## config.mk

```make
export PLATFORM = asap7
export DESIGN_NAME = tri_lin_len_ctrl_flat
export DESIGN_NICKNAME = d
export VERILOG_FILES = /design/src/rtl/apu_pkg.sv /design/src/rtl/tri_lin_len_ctrl_if.sv /design/src/rtl/apu_len_counter.sv /design/src/rtl/tri_lin_len_ctrl.sv /design/src/flat_wrapper.sv
export SDC_FILE = /design/constraint.sdc
export NUM_CORES = 1
export LEC_CHECK = 0
export ABC_AREA = 1
export BUFFER_PORTS_ARGS = -buffer_cell BUFx2_ASAP7_75t_R
export CAP_MARGIN = 20
export CORE_MARGIN = 1.5
export CORE_UTILIZATION = 50
export CORNER = BC
export DETAILED_ROUTE_END_ITERATION = 10
export PLACE_DENSITY = 0.79
export SYNTH_ARGS = -nofsm -noshare
export SYNTH_HDL_FRONTEND = slang
export SYNTH_HIERARCHICAL = 1
export SYNTH_MINIMUM_KEEP_SIZE = 0
export SYNTH_SLANG_ARGS = --single-unit
```

## constraint.sdc

```tcl
# times in ps, capacitances in fF
create_clock -name clk -period 169 [get_ports clk]
set_input_delay 0 -clock clk [delete_from_list [all_inputs] [get_ports clk]]
set_output_delay 0 -clock clk [all_outputs]
set_load 5 [all_outputs]
```

## src/rtl/apu_pkg.sv

```systemverilog
// -----------------------------------------------------------------------------
// apu_pkg
// Shared constants for the 2A03 audio channel gating logic.
//   LIN_W      : width of the triangle linear counter and its reload value
//   LEN_W      : width of the length counters (triangle, pulse, noise)
//   LEN_TABLE  : 32-entry length lookup, indexed by the 5-bit length index
//                written to the channel's fourth register
//   len_lookup : helper returning LEN_TABLE[idx]
// -----------------------------------------------------------------------------
package apu_pkg;

   localparam int LIN_W = 7;
   localparam int LEN_W = 8;

   // Index 0 is the leftmost element.
   localparam logic [0:31][LEN_W-1:0] LEN_TABLE = {
      8'd10,  8'd254, 8'd20,  8'd2,   8'd40,  8'd4,   8'd80,  8'd6,
      8'd160, 8'd8,   8'd60,  8'd10,  8'd14,  8'd12,  8'd26,  8'd14,
      8'd12,  8'd16,  8'd24,  8'd18,  8'd48,  8'd20,  8'd96,  8'd22,
      8'd192, 8'd24,  8'd72,  8'd26,  8'd16,  8'd28,  8'd32,  8'd30
   };

   function automatic logic [LEN_W-1:0] len_lookup(input logic [4:0] idx);
      return LEN_TABLE[idx];
   endfunction

endpackage

```

## src/rtl/tri_lin_len_ctrl_if.sv

```systemverilog
// -----------------------------------------------------------------------------
// tri_lin_len_ctrl_if
// Register-write / frame-tick bus into the triangle gating stage and its
// status outputs.
//   slave  modport : the gating stage (consumes strobes, drives status)
//   master modport : CPU / frame sequencer side
// Signals:
//   wr_4008, wr_400b        one-cycle register write strobes
//   r1, r4                  $4008 / $400B data bytes
//   period                  11-bit timer period
//   chan_en                 channel enable level from $4015
//   quarter_frame, half_frame one-cycle frame-sequencer ticks
//   step_en, len_active     gating outputs
//   lin_cnt, len_cnt        debug counter views
// -----------------------------------------------------------------------------
interface tri_lin_len_ctrl_if;
   import apu_pkg::*;

   logic             wr_4008;
   logic             wr_400b;
   logic [7:0]       r1;
   logic [7:0]       r4;
   logic [10:0]      period;
   logic             chan_en;
   logic             quarter_frame;
   logic             half_frame;
   logic             step_en;
   logic             len_active;
   logic [LIN_W-1:0] lin_cnt;
   logic [LEN_W-1:0] len_cnt;

   modport slave (
      input  wr_4008, wr_400b, r1, r4, period, chan_en, quarter_frame, half_frame,
      output step_en, len_active, lin_cnt, len_cnt
   );

   modport master (
      output wr_4008, wr_400b, r1, r4, period, chan_en, quarter_frame, half_frame,
      input  step_en, len_active, lin_cnt, len_cnt
   );

endinterface

```

## src/rtl/apu_len_counter.sv

```systemverilog
// -----------------------------------------------------------------------------
// apu_len_counter
// Channel length counter shared by the triangle, pulse and noise channels.
// Ports:
//   clk, reset  clock, synchronous active-high reset
//   load_i      length register write strobe
//   idx_i       5-bit length index from the written register
//   halt_i      halt (length-counter disable) flag
//   tick_i      half-frame tick
//   en_i        channel enable level; low forces the counter to zero
//   cnt_o       current count
//   active_o    count is non-zero
// Same-cycle priority: enable clear > load > tick decrement.
// -----------------------------------------------------------------------------
module apu_len_counter
   import apu_pkg::*;
(
   input  logic             clk,
   input  logic             reset,
   input  logic             load_i,
   input  logic [4:0]       idx_i,
   input  logic             halt_i,
   input  logic             tick_i,
   input  logic             en_i,
   output logic [LEN_W-1:0] cnt_o,
   output logic             active_o
);

   logic [LEN_W-1:0] cnt_q, cnt_d;

   // NOTE: cnt_d is given its hold value first so every path assigns it and
   // no latch is inferred.
   always_comb begin
      cnt_d = cnt_q;
      if (!en_i) begin
         cnt_d = '0;
      end else if (load_i) begin
         cnt_d = len_lookup(idx_i);
      end else if (tick_i && !halt_i && (cnt_q != '0)) begin
         cnt_d = cnt_q - LEN_W'(1);
      end
   end

   // NOTE: state registers use non-blocking assignment so every flop samples
   // the pre-edge values, independent of process ordering.
   always_ff @(posedge clk) begin
      if (reset) begin
         cnt_q <= '0;
      end else begin
         cnt_q <= cnt_d;
      end
   end

   assign cnt_o    = cnt_q;
   assign active_o = (cnt_q != '0);

endmodule

```

## src/rtl/tri_lin_len_ctrl.sv

```systemverilog
// -----------------------------------------------------------------------------
// tri_lin_len_ctrl
// Triangle channel gating stage: linear counter plus length counter. The
// waveform generator may only advance its 32-step sequence while step_en is
// high; otherwise the output level freezes.
// Ports:
//   clk    CPU-rate clock
//   reset  synchronous, active-high; clears all state
//   bus    tri_lin_len_ctrl_if.slave (write strobes, data, frame ticks,
//          channel enable, step_en / len_active / debug counters)
// Build option:
//   TRI_ULTRASONIC_MUTE_EN  when defined, step_en also requires period >= 2,
//                           freezing the waveform at ultrasonic periods 0/1.
//                           When undefined, period is ignored.
// -----------------------------------------------------------------------------
module tri_lin_len_ctrl
   import apu_pkg::*;
(
   input  logic               clk,
   input  logic               reset,
   tri_lin_len_ctrl_if.slave  bus
);

   logic             ctrl_q,       ctrl_d;
   logic [LIN_W-1:0] reload_val_q, reload_val_d;
   logic             reload_flag_q, reload_flag_d;
   logic [LIN_W-1:0] lin_q,        lin_d;

   logic [LEN_W-1:0] len_cnt;
   logic             len_nz;

   always_comb begin
      ctrl_d        = ctrl_q;
      reload_val_d  = reload_val_q;
      reload_flag_d = reload_flag_q;
      lin_d         = lin_q;

      if (bus.wr_4008) begin
         ctrl_d       = bus.r1[7];
         reload_val_d = bus.r1[LIN_W-1:0];
      end

      // The quarter tick acts on the pre-write flag; a same-cycle $400B write
      // then overrides the clear so the next tick reloads.
      if (bus.quarter_frame) begin
         if (reload_flag_q) begin
            lin_d = reload_val_q;
         end else if (lin_q != '0) begin
            lin_d = lin_q - LIN_W'(1);
         end
         if (!ctrl_q) begin
            reload_flag_d = 1'b0;
         end
      end
      if (bus.wr_400b) begin
         reload_flag_d = 1'b1;
      end
   end

   always_ff @(posedge clk) begin
      if (reset) begin
         ctrl_q        <= 1'b0;
         reload_val_q  <= '0;
         reload_flag_q <= 1'b0;
         lin_q         <= '0;
      end else begin
         ctrl_q        <= ctrl_d;
         reload_val_q  <= reload_val_d;
         reload_flag_q <= reload_flag_d;
         lin_q         <= lin_d;
      end
   end

   // The control flag doubles as the length-counter halt.
   apu_len_counter u_len (
      .clk      (clk),
      .reset    (reset),
      .load_i   (bus.wr_400b),
      .idx_i    (bus.r4[7:3]),
      .halt_i   (ctrl_q),
      .tick_i   (bus.half_frame),
      .en_i     (bus.chan_en),
      .cnt_o    (len_cnt),
      .active_o (len_nz)
   );

`ifdef TRI_ULTRASONIC_MUTE_EN
   assign bus.step_en = (lin_q != '0) && len_nz && (bus.period >= 11'd2);
   logic unused_bits;
   assign unused_bits = ^bus.r4[2:0];
`else
   assign bus.step_en = (lin_q != '0) && len_nz;
   logic unused_bits;
   assign unused_bits = ^{bus.r4[2:0], bus.period};
`endif

   assign bus.len_active = len_nz;
   assign bus.lin_cnt    = lin_q;
   assign bus.len_cnt    = len_cnt;

endmodule

```

## src/flat_wrapper.sv

```systemverilog
// flat-port wrapper written by rule: the top's interface ports become plain ports
module tri_lin_len_ctrl_flat import apu_pkg::*;
  (clk, reset, bus_wr_4008, bus_wr_400b, bus_r1, bus_r4, bus_period, bus_chan_en, bus_quarter_frame, bus_half_frame, bus_step_en, bus_len_active, bus_lin_cnt, bus_len_cnt);
  tri_lin_len_ctrl_if bus_i ();
  input  logic clk;
  input  logic reset;
  input wire logic [$bits(bus_i.wr_4008)-1:0] bus_wr_4008;
  input wire logic [$bits(bus_i.wr_400b)-1:0] bus_wr_400b;
  input wire logic [$bits(bus_i.r1)-1:0] bus_r1;
  input wire logic [$bits(bus_i.r4)-1:0] bus_r4;
  input wire logic [$bits(bus_i.period)-1:0] bus_period;
  input wire logic [$bits(bus_i.chan_en)-1:0] bus_chan_en;
  input wire logic [$bits(bus_i.quarter_frame)-1:0] bus_quarter_frame;
  input wire logic [$bits(bus_i.half_frame)-1:0] bus_half_frame;
  output wire logic [$bits(bus_i.step_en)-1:0] bus_step_en;
  output wire logic [$bits(bus_i.len_active)-1:0] bus_len_active;
  output wire logic [$bits(bus_i.lin_cnt)-1:0] bus_lin_cnt;
  output wire logic [$bits(bus_i.len_cnt)-1:0] bus_len_cnt;
  assign bus_i.wr_4008 = bus_wr_4008;
  assign bus_i.wr_400b = bus_wr_400b;
  assign bus_i.r1 = bus_r1;
  assign bus_i.r4 = bus_r4;
  assign bus_i.period = bus_period;
  assign bus_i.chan_en = bus_chan_en;
  assign bus_i.quarter_frame = bus_quarter_frame;
  assign bus_i.half_frame = bus_half_frame;
  assign bus_step_en = bus_i.step_en;
  assign bus_len_active = bus_i.len_active;
  assign bus_lin_cnt = bus_i.lin_cnt;
  assign bus_len_cnt = bus_i.len_cnt;
  tri_lin_len_ctrl u_core (.clk(clk), .reset(reset), .bus(bus_i));
endmodule
```

==> run metrics, run 1 <==
Comb pwr share=0.578; Final Max Slew Viols=0; Final Power=0.0008793 W; r2r worst-path depth=9; Die W=approximately 11 um; vias per cell=around 5.7; f_max=5.981 GHz; switching power=roughly 0.00037 W; peak fanout along the critical path=3; Critical Path Sink Type=output port; Die Y=10.53 um; TritonCTS buffer count=3; Critical Path Start=u_core/u_len/cnt_o[3]; CP bufs+invs=3; grt total ovfl=0; Int Pwr=0.0005046 W; Rows=27; setup violators final=0; r2r setup slk=just under 3 ps; Vias=2,262; CP cell instances=NAND2x2 > INVx2 > NAND2x2 > NOR2x2 > INVx2 > AND2x4 > BUFx6f; IO Pins=a little over 50; Ys Warns=34; Leak=between 20 and 25 nW; post-route DRC violation count=0; post-route setup slack=1.795 ps; beginning of the worst hold path=bus_r4[3]; vias in the first global route=around 2,200; mean area per synthesized cell=0.1120 um2; gp weighted congestion=between 0.5 and 0.6; switch share=0.4261; clk sink count=24; first-pass GRT wire length=919 um; CP delay by family, top=simple AND/OR/NAND/NOR gates; post-synthesis sequential area ratio=0.2470; Port Buffers=36; Initial Utilization=0.5177; Worst Path Required=169 ps; die area=110.8 um2; CP Depth=7; Sequential Power Share=0.308; Post-Syn Instances=253; ant diodes=0; Place WS=between 5 and 6 ps; Post-layout nets=around 380; clock buffer depth=2; Min Hold Slack=~2.6 ps; Critical Path AT=167 ps; Post-DRT Antenna Nets=0; final WL=558 um; CTS root buffer=BUFx2; worst setup path end=bus_step_en; synthesized area=approximately 28 um2; share of layout cells above drive strength 1=0.4370; slew at the pin with the worst max-slew slack=70.58 ps; RSZ-0062 raised after global routing=true; CTS tree=done; iteration count of the initial detailed-routing pass=3; routed len/inst=1.413 um; synthesized flop and latch total=24; CP Class=flop to output port; CP peak stage delay=48 ps; net count after synthesis=287; max_cap viols=0; worst flop-to-flop path endpoint=u_core/u_len/cnt_o[4]; power density over the cells=23,800 nW/um2; core area=around 55 um2; Slew headroom=0.7795; min Tclk post-route=167.2 ps; worst skew pair latency=36 ps; GRT Overall Usage=0.06099; Clock power frac=0.114; Max IR drop VDD=8.500 mV; Hold WC Path Type=input pin to flop; status=completed; Startpoint Class=flop; largest net degree at the start of global routing=15; drt initial violations=34; worst r2r src=u_core/u_len/cnt_o[3]; Netlist cell types=24; clk_skew=1.079 ps; Worst-path clk slew=between 30 and 40 ps; H-tree lvl count=1; synthesis-to-layout area growth=30.42%; Final period util=0.9894; CP max stage cell=DFFHQNx1; final number of hold-violating endpoints=0; DP HPWL=around 430 um
-- stage by stage --
step / std cells / util / setup TNS [ps] / area, um2
2_1_floorplan: 253 / - / -44.00 / 28.33
3_3_place_gp: 345 / 0.5998 / 0 / 32.82
3_5_place_dp: 345 / 0.5998 / 0 / 32.82
4_1_cts: 386 / 0.6563 / 0 / 35.91
5_1_grt: 395 / 0.6752 / -7.027 / 36.95
6_report: 395 / 0.6752 / 0 / 36.95
-- area by class of cell --
cell class | count | area [um2]
Sequential cell | 24 | 7.013
Fill cell | 303 | 17.77
Inverter | 41 | 1.910
Tap cell | 54 | 1.575
Clock inverter | 1 | 0.07290
Multi-Input combinational cell | 179 | 18.82
Timing Repair Buffer | 93 | 7.334
Clock buffer | 3 | 0.2187
-- worst reg2reg max path: cells and delay by family (launching register included) --
kind                   cells  stage delay (ps)
buffers and inverters      3               41
AOI/OAI and AO/OA          2               24
DFF                        1               48
and+or+nand+nor            4               49
-- state kept, by name (all words and copies together), names as in the netlist --
register / cells
u_core/reload_val_q: 7
u_core/bus.lin_cnt: 7
u_core/reload_flag_q: 1
u_core/ctrl_q: 1
u_core/u_len/cnt_o: 8
-- layout by cell type, fill, tap and decap left out --
master / n
OAI21x1: 21
INVx4: 1
AND3x1: 3
NAND2x1: 33
BUFx2: 70
INVx1: 36
NOR3x1: 3
AOI21x1: 23
NAND2x2: 8
XOR2x2: 3
INVx3: 2
OA211x2: 3
BUFx6f: 3
INVx2: 3
AO21x1: 14
BUFx3: 23
NAND3x1: 1
NOR2x2: 5
NOR2x1: 34
XNOR2x2: 1
AND2x4: 3
OA21x2: 15
AND2x2: 8
DFFHQNx2: 1
AO221x1: 1
DFFHQNx1: 23
-- synthesized netlist by cell type --
| library cell | count | area (um2) |
|---|---|---|
| INVx3 | 1 | 0.07290 |
| BUFx2 | 8 | 0.5832 |
| INVx4 | 1 | 0.08748 |
| OA21x2 | 15 | 1.531 |
| NAND2x2 | 7 | 1.021 |
| AND2x4 | 2 | 0.2916 |
| AO221x1 | 1 | 0.1458 |
| AND2x2 | 9 | 0.7873 |
| NOR3x1 | 3 | 0.4811 |
| INVx2 | 2 | 0.1166 |
| BUFx6f | 1 | 0.1458 |
| NAND3x1 | 1 | 0.1604 |
| AOI21x1 | 23 | 2.683 |
| XOR2x2 | 3 | 0.4811 |
| OAI21x1 | 21 | 2.449 |
| XNOR2x2 | 1 | 0.1604 |
| INVx1 | 37 | 1.618 |
| AND3x1 | 3 | 0.2624 |
| DFFHQNx1 | 24 | 6.998 |
| OA211x2 | 3 | 0.3499 |
| NAND2x1 | 34 | 2.974 |
| AO21x1 | 14 | 1.225 |
| NOR2x2 | 5 | 0.7290 |
| NOR2x1 | 34 | 2.974 |
-- power groups by stage --
stage | Sequential (W) | Clock [W] | Combinational, W
final | 0.000271 | 0.000100 | 0.000508
after global routing | 0.000273 | 0.000105 | 0.000529
after CTS | 0.000271 | 0.0000989 | 0.000462
after detailed placement | 0.000280 | 0 | 0.000433
after global placement | 0.000280 | 0 | 0.000431
after floorplan | 0.000279 | 0 | 0.000364
-- timing repair --
action,CTS,global route
pin swaps,2,4
endpoints found under the setup margin,1,4
setup buffers,4,9
hold buffers,33,0
endpoints found under the hold margin,22,0
resized for setup,3,5
-- kinds of logic after synthesis --
| kind of cell | Yosys count | share of synthesized area |
|---|---|---|
| DFF | 24 | 0.2470 |
| AOI/OAI and AO/OA | 77 | 0.2959 |
| and+or+nand+nor | 98 | 0.3417 |
| xor gates and xnor gates | 4 | 0.02265 |
| buffers and inverters | 50 | 0.09264 |
-- per-layer routing --
metal	vias to the layer above	wire length (um)	global-route usage
M1	973	-	-
M2	1164	225	0.1432
M3	106	269	0.1234
M4	19	48	0.01241
M5	0	14	0.01435
M6	0	0	0
M7	-	0	0
-- how the worst min path moves through the flow --
stage	slack [ps]	cells past startpoint	end
floorplan	5	1	u_core/ctrl_q
global placement	16	2	u_core/bus.lin_cnt[6]
detailed placement	17	2	u_core/bus.lin_cnt[3]
CTS	2	4	u_core/u_len/cnt_o[1]
global route	3	4	u_core/reload_val_q[1]
finish	3	4	u_core/u_len/cnt_o[1]
Power figures use the tool's default switching activity.
==> inputs of run 2 (changes only) <==
--- a/config.mk
+++ b/config.mk
@@ -11,6 +11,7 @@
 export CORE_MARGIN = 1.5
 export CORE_UTILIZATION = 50
 export CORNER = BC
+export CTS_BUF_LIST = BUFx4_ASAP7_75t_R
 export DETAILED_ROUTE_END_ITERATION = 10
 export PLACE_DENSITY = 0.79
 export SYNTH_ARGS = -nofsm -noshare
==> run metrics, run 2 (synthesis results as in run 1) <==
status=completed; Worst Path Required=169 ps; RSZ-0062 raised after global routing=true; worst r2r src=u_core/u_len/cnt_o[3]; f_max=6.019 GHz; post-route DRC violation count=0; routed len/inst=around 1.4 um; Die Y=10.53 um; Worst-path clk slew=20 ps; CTS root buffer=BUFx4; worst flop-to-flop path endpoint=u_core/u_len/cnt_o[3]; first-pass GRT wire length=931 um; Final Max Slew Viols=0; die area=approximately 110 um2; clk sink count=24; largest net degree at the start of global routing=15; Rows=27; r2r setup slk=4 ps; vias per cell=between 5 and 6; max reg flops=8; Final period util=0.9830; share of layout cells above drive strength 1=0.4357; min Tclk post-route=166.1 ps; Min Hold Slack=0.5074 ps; worst skew pair latency=41 ps; Sequential Power Share=0.304; switch share=0.4174; gp weighted congestion=0.5395; final core utilization=0.6757; Clock power frac=0.133; footprint of the multi-input gates=around 19 um2; Startpoint Class=flop; drt initial violations=34; Critical Path AT=roughly 170 ps; hold path cells=5; final WL=roughly 560 um; synthesis-to-layout area growth=30.52%; Port Buffers=36; Comb pwr share=0.563; iteration count of the initial detailed-routing pass=3; ant diodes=0; Place WS=about 5.3 ps; GRT Overall Usage=0.06169; Die W=10.53 um; setup TNS=0 ps; Leak=23.00 nW; Critical Path Sink Type=output port; switching power=0.0003706 W; non-filler cells, final=396; placed cells=~350; commonest non-fill, non-tap cells in the layout=BUFx2, INVx1, NAND2x1, NOR2x1; post-route setup slack=approximately 2.9 ps; core area=54.72 um2; clock buffer depth=2; most common cell after layout, fill and taps aside=BUFx2; Post-DRT Antenna Nets=0; Hold Path Sink=u_core/u_len/cnt_o[5]; Reg area=roughly 7 um2; CTS tree=done; FILL cells=306; Hold WC Path Type=input pin to flop; Slew headroom=0.7783; peak fanout along the critical path=2; beginning of the worst hold path=bus_r4[5]; Vias=2,274; clk_skew=about 0.82 ps; Initial Utilization=0.5177; Max IR drop VDD=~6.8 mV; power density over the cells=between 20,000 and 25,000 nW/um2; max_cap viols=0; vias in the first global route=2,170; r2r worst-path depth=9; Post-layout nets=377; CP Class=flop to output port; grt total ovfl=0; IO Pins=51; setup violators final=0; Int Pwr=0.0005172 W; final number of hold-violating endpoints=0; H-tree lvl count=1; TritonCTS buffer count=3; DP HPWL=427.2 um; slew at the pin with the worst max-slew slack=70.95 ps
[run 2: critical path, stage by stage, from the launching register on]
cell and delay, ps:
DFFHQNx1 46, NAND2x2 15, INVx2 8, NAND2x2 11, NOR2x2 9, INVx2 7, AND2x4 14, BUFx6f 13
[run 2: how the worst max path moves through the flow]
stage | from | end | slack [ps]
detailed placement | u_core/u_len/cnt_o[0] | u_core/u_len/cnt_o[6] | 5
floorplan | u_core/u_len/cnt_o[3] | u_core/u_len/cnt_o[6] | -9
global route | u_core/u_len/cnt_o[3] | bus_step_en | -3
CTS | u_core/bus.lin_cnt[0] | bus_step_en | 0.7
global placement | u_core/u_len/cnt_o[0] | u_core/u_len/cnt_o[6] | 7
finish | u_core/u_len/cnt_o[3] | bus_step_en | 3
[run 2: cell type report]
cell class	instances	area share
clock buffer	3	0.008281
clock inverter	1	0.001972
inverter	41	0.05166
multi-input combinational	179	0.5075
sequential	24	0.1897
tap	54	0.04259
timing repair buffer	94	0.1983
[run 2: routing by layer]
metal / vias to the layer above / GRT usage / wire length, um
M7: - / 0 / 0
M6: 0 / 0 / 0
M2: 1172 / 0.1448 / 235
M1: 975 / - / -
M4: 19 / 0.01351 / 45
M5: 0 / 0.01322 / 14
M3: 108 / 0.1250 / 264
[run 2: power groups by stage]
stage	Combinational [W]	Sequential, W	Clock, W
floorplan	0.000364	0.000279	0
global placement	0.000431	0.000280	0
detailed placement	0.000433	0.000280	0
CTS	0.000468	0.000270	0.000117
global route	0.000520	0.000271	0.000122
finish	0.000500	0.000270	0.000118
[run 2: metrics by stage]
stage | area [um2] | power (W)
after floorplan | 28.33 | 0.0006430
final | 36.97 | 0.0008878
after global routing | 36.97 | 0.0009134
after global placement | 32.82 | 0.0007107
after detailed placement | 32.82 | 0.0007131
after CTS | 36.25 | 0.0008547
[run 2: timing repair]
item	CTS	global route
pin swaps	2	4
setup buffers	6	7
endpoints found under the hold margin	23	0
resized for setup	3	3
endpoints found under the setup margin	2	1
hold buffers	34	0
==> inputs of run 3 (changes only) <==
--- a/config.mk
+++ b/config.mk
@@ -11,7 +11,7 @@
 export CORE_MARGIN = 1.5
 export CORE_UTILIZATION = 50
 export CORNER = BC
-export CTS_BUF_LIST = BUFx4_ASAP7_75t_R
+export CTS_BUF_LIST = BUFx8_ASAP7_75t_R
 export DETAILED_ROUTE_END_ITERATION = 10
 export PLACE_DENSITY = 0.79
 export SYNTH_ARGS = -nofsm -noshare
==> run metrics, run 3 (synthesis results as in run 1) <==
status=completed; WL M2=227 um; Max IR drop VDD=8.359 mV; drt initial violations=26; Initial Utilization=0.5177; clk_skew=around 1.3 ps; IO Pins=51; routed len/inst=1.423 um; commonest non-fill, non-tap cells in the layout=BUFx2, INVx1, NAND2x1, NOR2x1; clk sink count=24; first-pass GRT wire length=921 um; max_cap viols=0; power density over the cells=24,840 nW/um2; post-route DRC violation count=0; worst skew pair latency=35 ps; M4 routed WL=about 43 um; Final Power=0.0008916 W; final WL=542 um; Post-DRT Antenna Nets=0; Hold WC Path Type=input pin to flop; Sequential Power Share=0.306; FILL cells=305; gp weighted congestion=0.5395; slew at the pin with the worst max-slew slack=between 70 and 80 ps; synthesis-to-layout area growth=26.71%; Critical Path AT=about 190 ps; final number of hold-violating endpoints=0; share of layout cells above drive strength 1=0.4098; Critical Path Sink Type=flop; vias per cell=5.717; iteration count of the initial detailed-routing pass=2; Post-layout nets=362; TritonCTS buffer count=3; Final period util=0.9629; DP HPWL=427.2 um; CP Class=flop to flop; most common cell after layout, fill and taps aside=BUFx2; Rows=27; Port Buffers=36; switch share=0.4076; vias in the first global route=2,115; post-route cell area=around 36 um2; CTS tree=done; final core utilization=0.6560; Worst Path Required=196 ps; setup TNS=0 ps; clock buffer depth=2; grt total ovfl=0; Worst-path clk slew=14 ps; Die W=around 11 um; Die Y=10.53 um; ant diodes=0; GRT Overall Usage=0.06176; Final Max Slew Viols=0; peak fanout along the critical path=3; Leak=22.13 nW; switching power=0.0003635 W; CTS root buffer=BUFx8; WL M3=approximately 260 um; Vias=2,178; Comb pwr share=0.517; min Tclk post-route=162.7 ps; Startpoint Class=flop; H-tree lvl count=1; core area=54.72 um2; Clock power frac=0.177; post-route setup slack=6.275 ps; post-place instance area=between 30 and 40 um2; f_max=6.145 GHz; top layer in use=M5; Place WS=5.297 ps; Slew headroom=0.7793; Int Pwr=0.0005281 W; max reg flops=8; setup violators final=0; RSZ-0062 raised after global routing=false; largest net degree at the start of global routing=15; die area=110.8 um2
==> run 3: per-layer routing <==
metal  up-vias  track usage
M7           -            0
M6           0            0
M5           0      0.01548
M4          19      0.01606
M3          95       0.1245
M2        1119       0.1416
M1         945            -
==> run 3: area by class of cell <==
type	instances	area [um2]	share of cell area
clock inverters	1	0.07290	0.002031
clock buffers	3	0.5249	0.01462
inverters	41	1.910	0.05321
repair buffers	79	6.094	0.1698
multi-input cells	179	18.71	0.5211
flip-flops and latches	24	7.013	0.1954
well taps	54	1.575	0.04387
==> run 3: path summary, 6_finish.rpt <==
check	slack (ps)	cells after the start	endpoint	start
hold / removal	1	4	u_core/u_len/cnt_o[1]	bus_r4[4]
setup / recovery	6	8	u_core/u_len/cnt_o[3]	u_core/u_len/cnt_o[2]
setup reg to reg	6	8	u_core/u_len/cnt_o[3]	u_core/u_len/cnt_o[2]
hold reg to reg	52	3	u_core/bus.lin_cnt[6]	u_core/reload_val_q[6]
==> run 3: power by group through the flow <==
stage,logic [W],registers (W),clock network [W]
floorplan,0.000364,0.000279,0
global placement,0.000431,0.000280,0
detailed placement,0.000433,0.000280,0
CTS,0.000453,0.000273,0.000159
global route,0.000481,0.000274,0.000163
finish,0.000461,0.000272,0.000158
==> run 3: stage by stage <==
step / cells / hold slack (ps)
after floorplan: 253 / 5.115
after global placement: 345 / 16.19
after detailed placement: 345 / 16.64
after CTS: 378 / 0.8304
after global routing: 381 / 2.396
final: 381 / 1.429
==> run 3: timing repair <==
item / in CTS / in global routing
hold buffers: 25 / 0
setup endpoints to repair: 1 / 1
gates cloned: 0 / 0
pin swaps: 1 / 2
setup buffers: 4 / 3
gates resized for setup: 2 / 1
endpoints found under the hold margin: 17 / 0
==> run 3: worst max-delay path, stage by stage, from the launching register on <==
cell and delay, ps:
DFFHQNx1 46, NAND2x2 10, BUFx3 14, BUFx3 12
NOR2x1 13, BUFx3 19, NOR3x1 10, AO21x1 21
NOR3x1 10
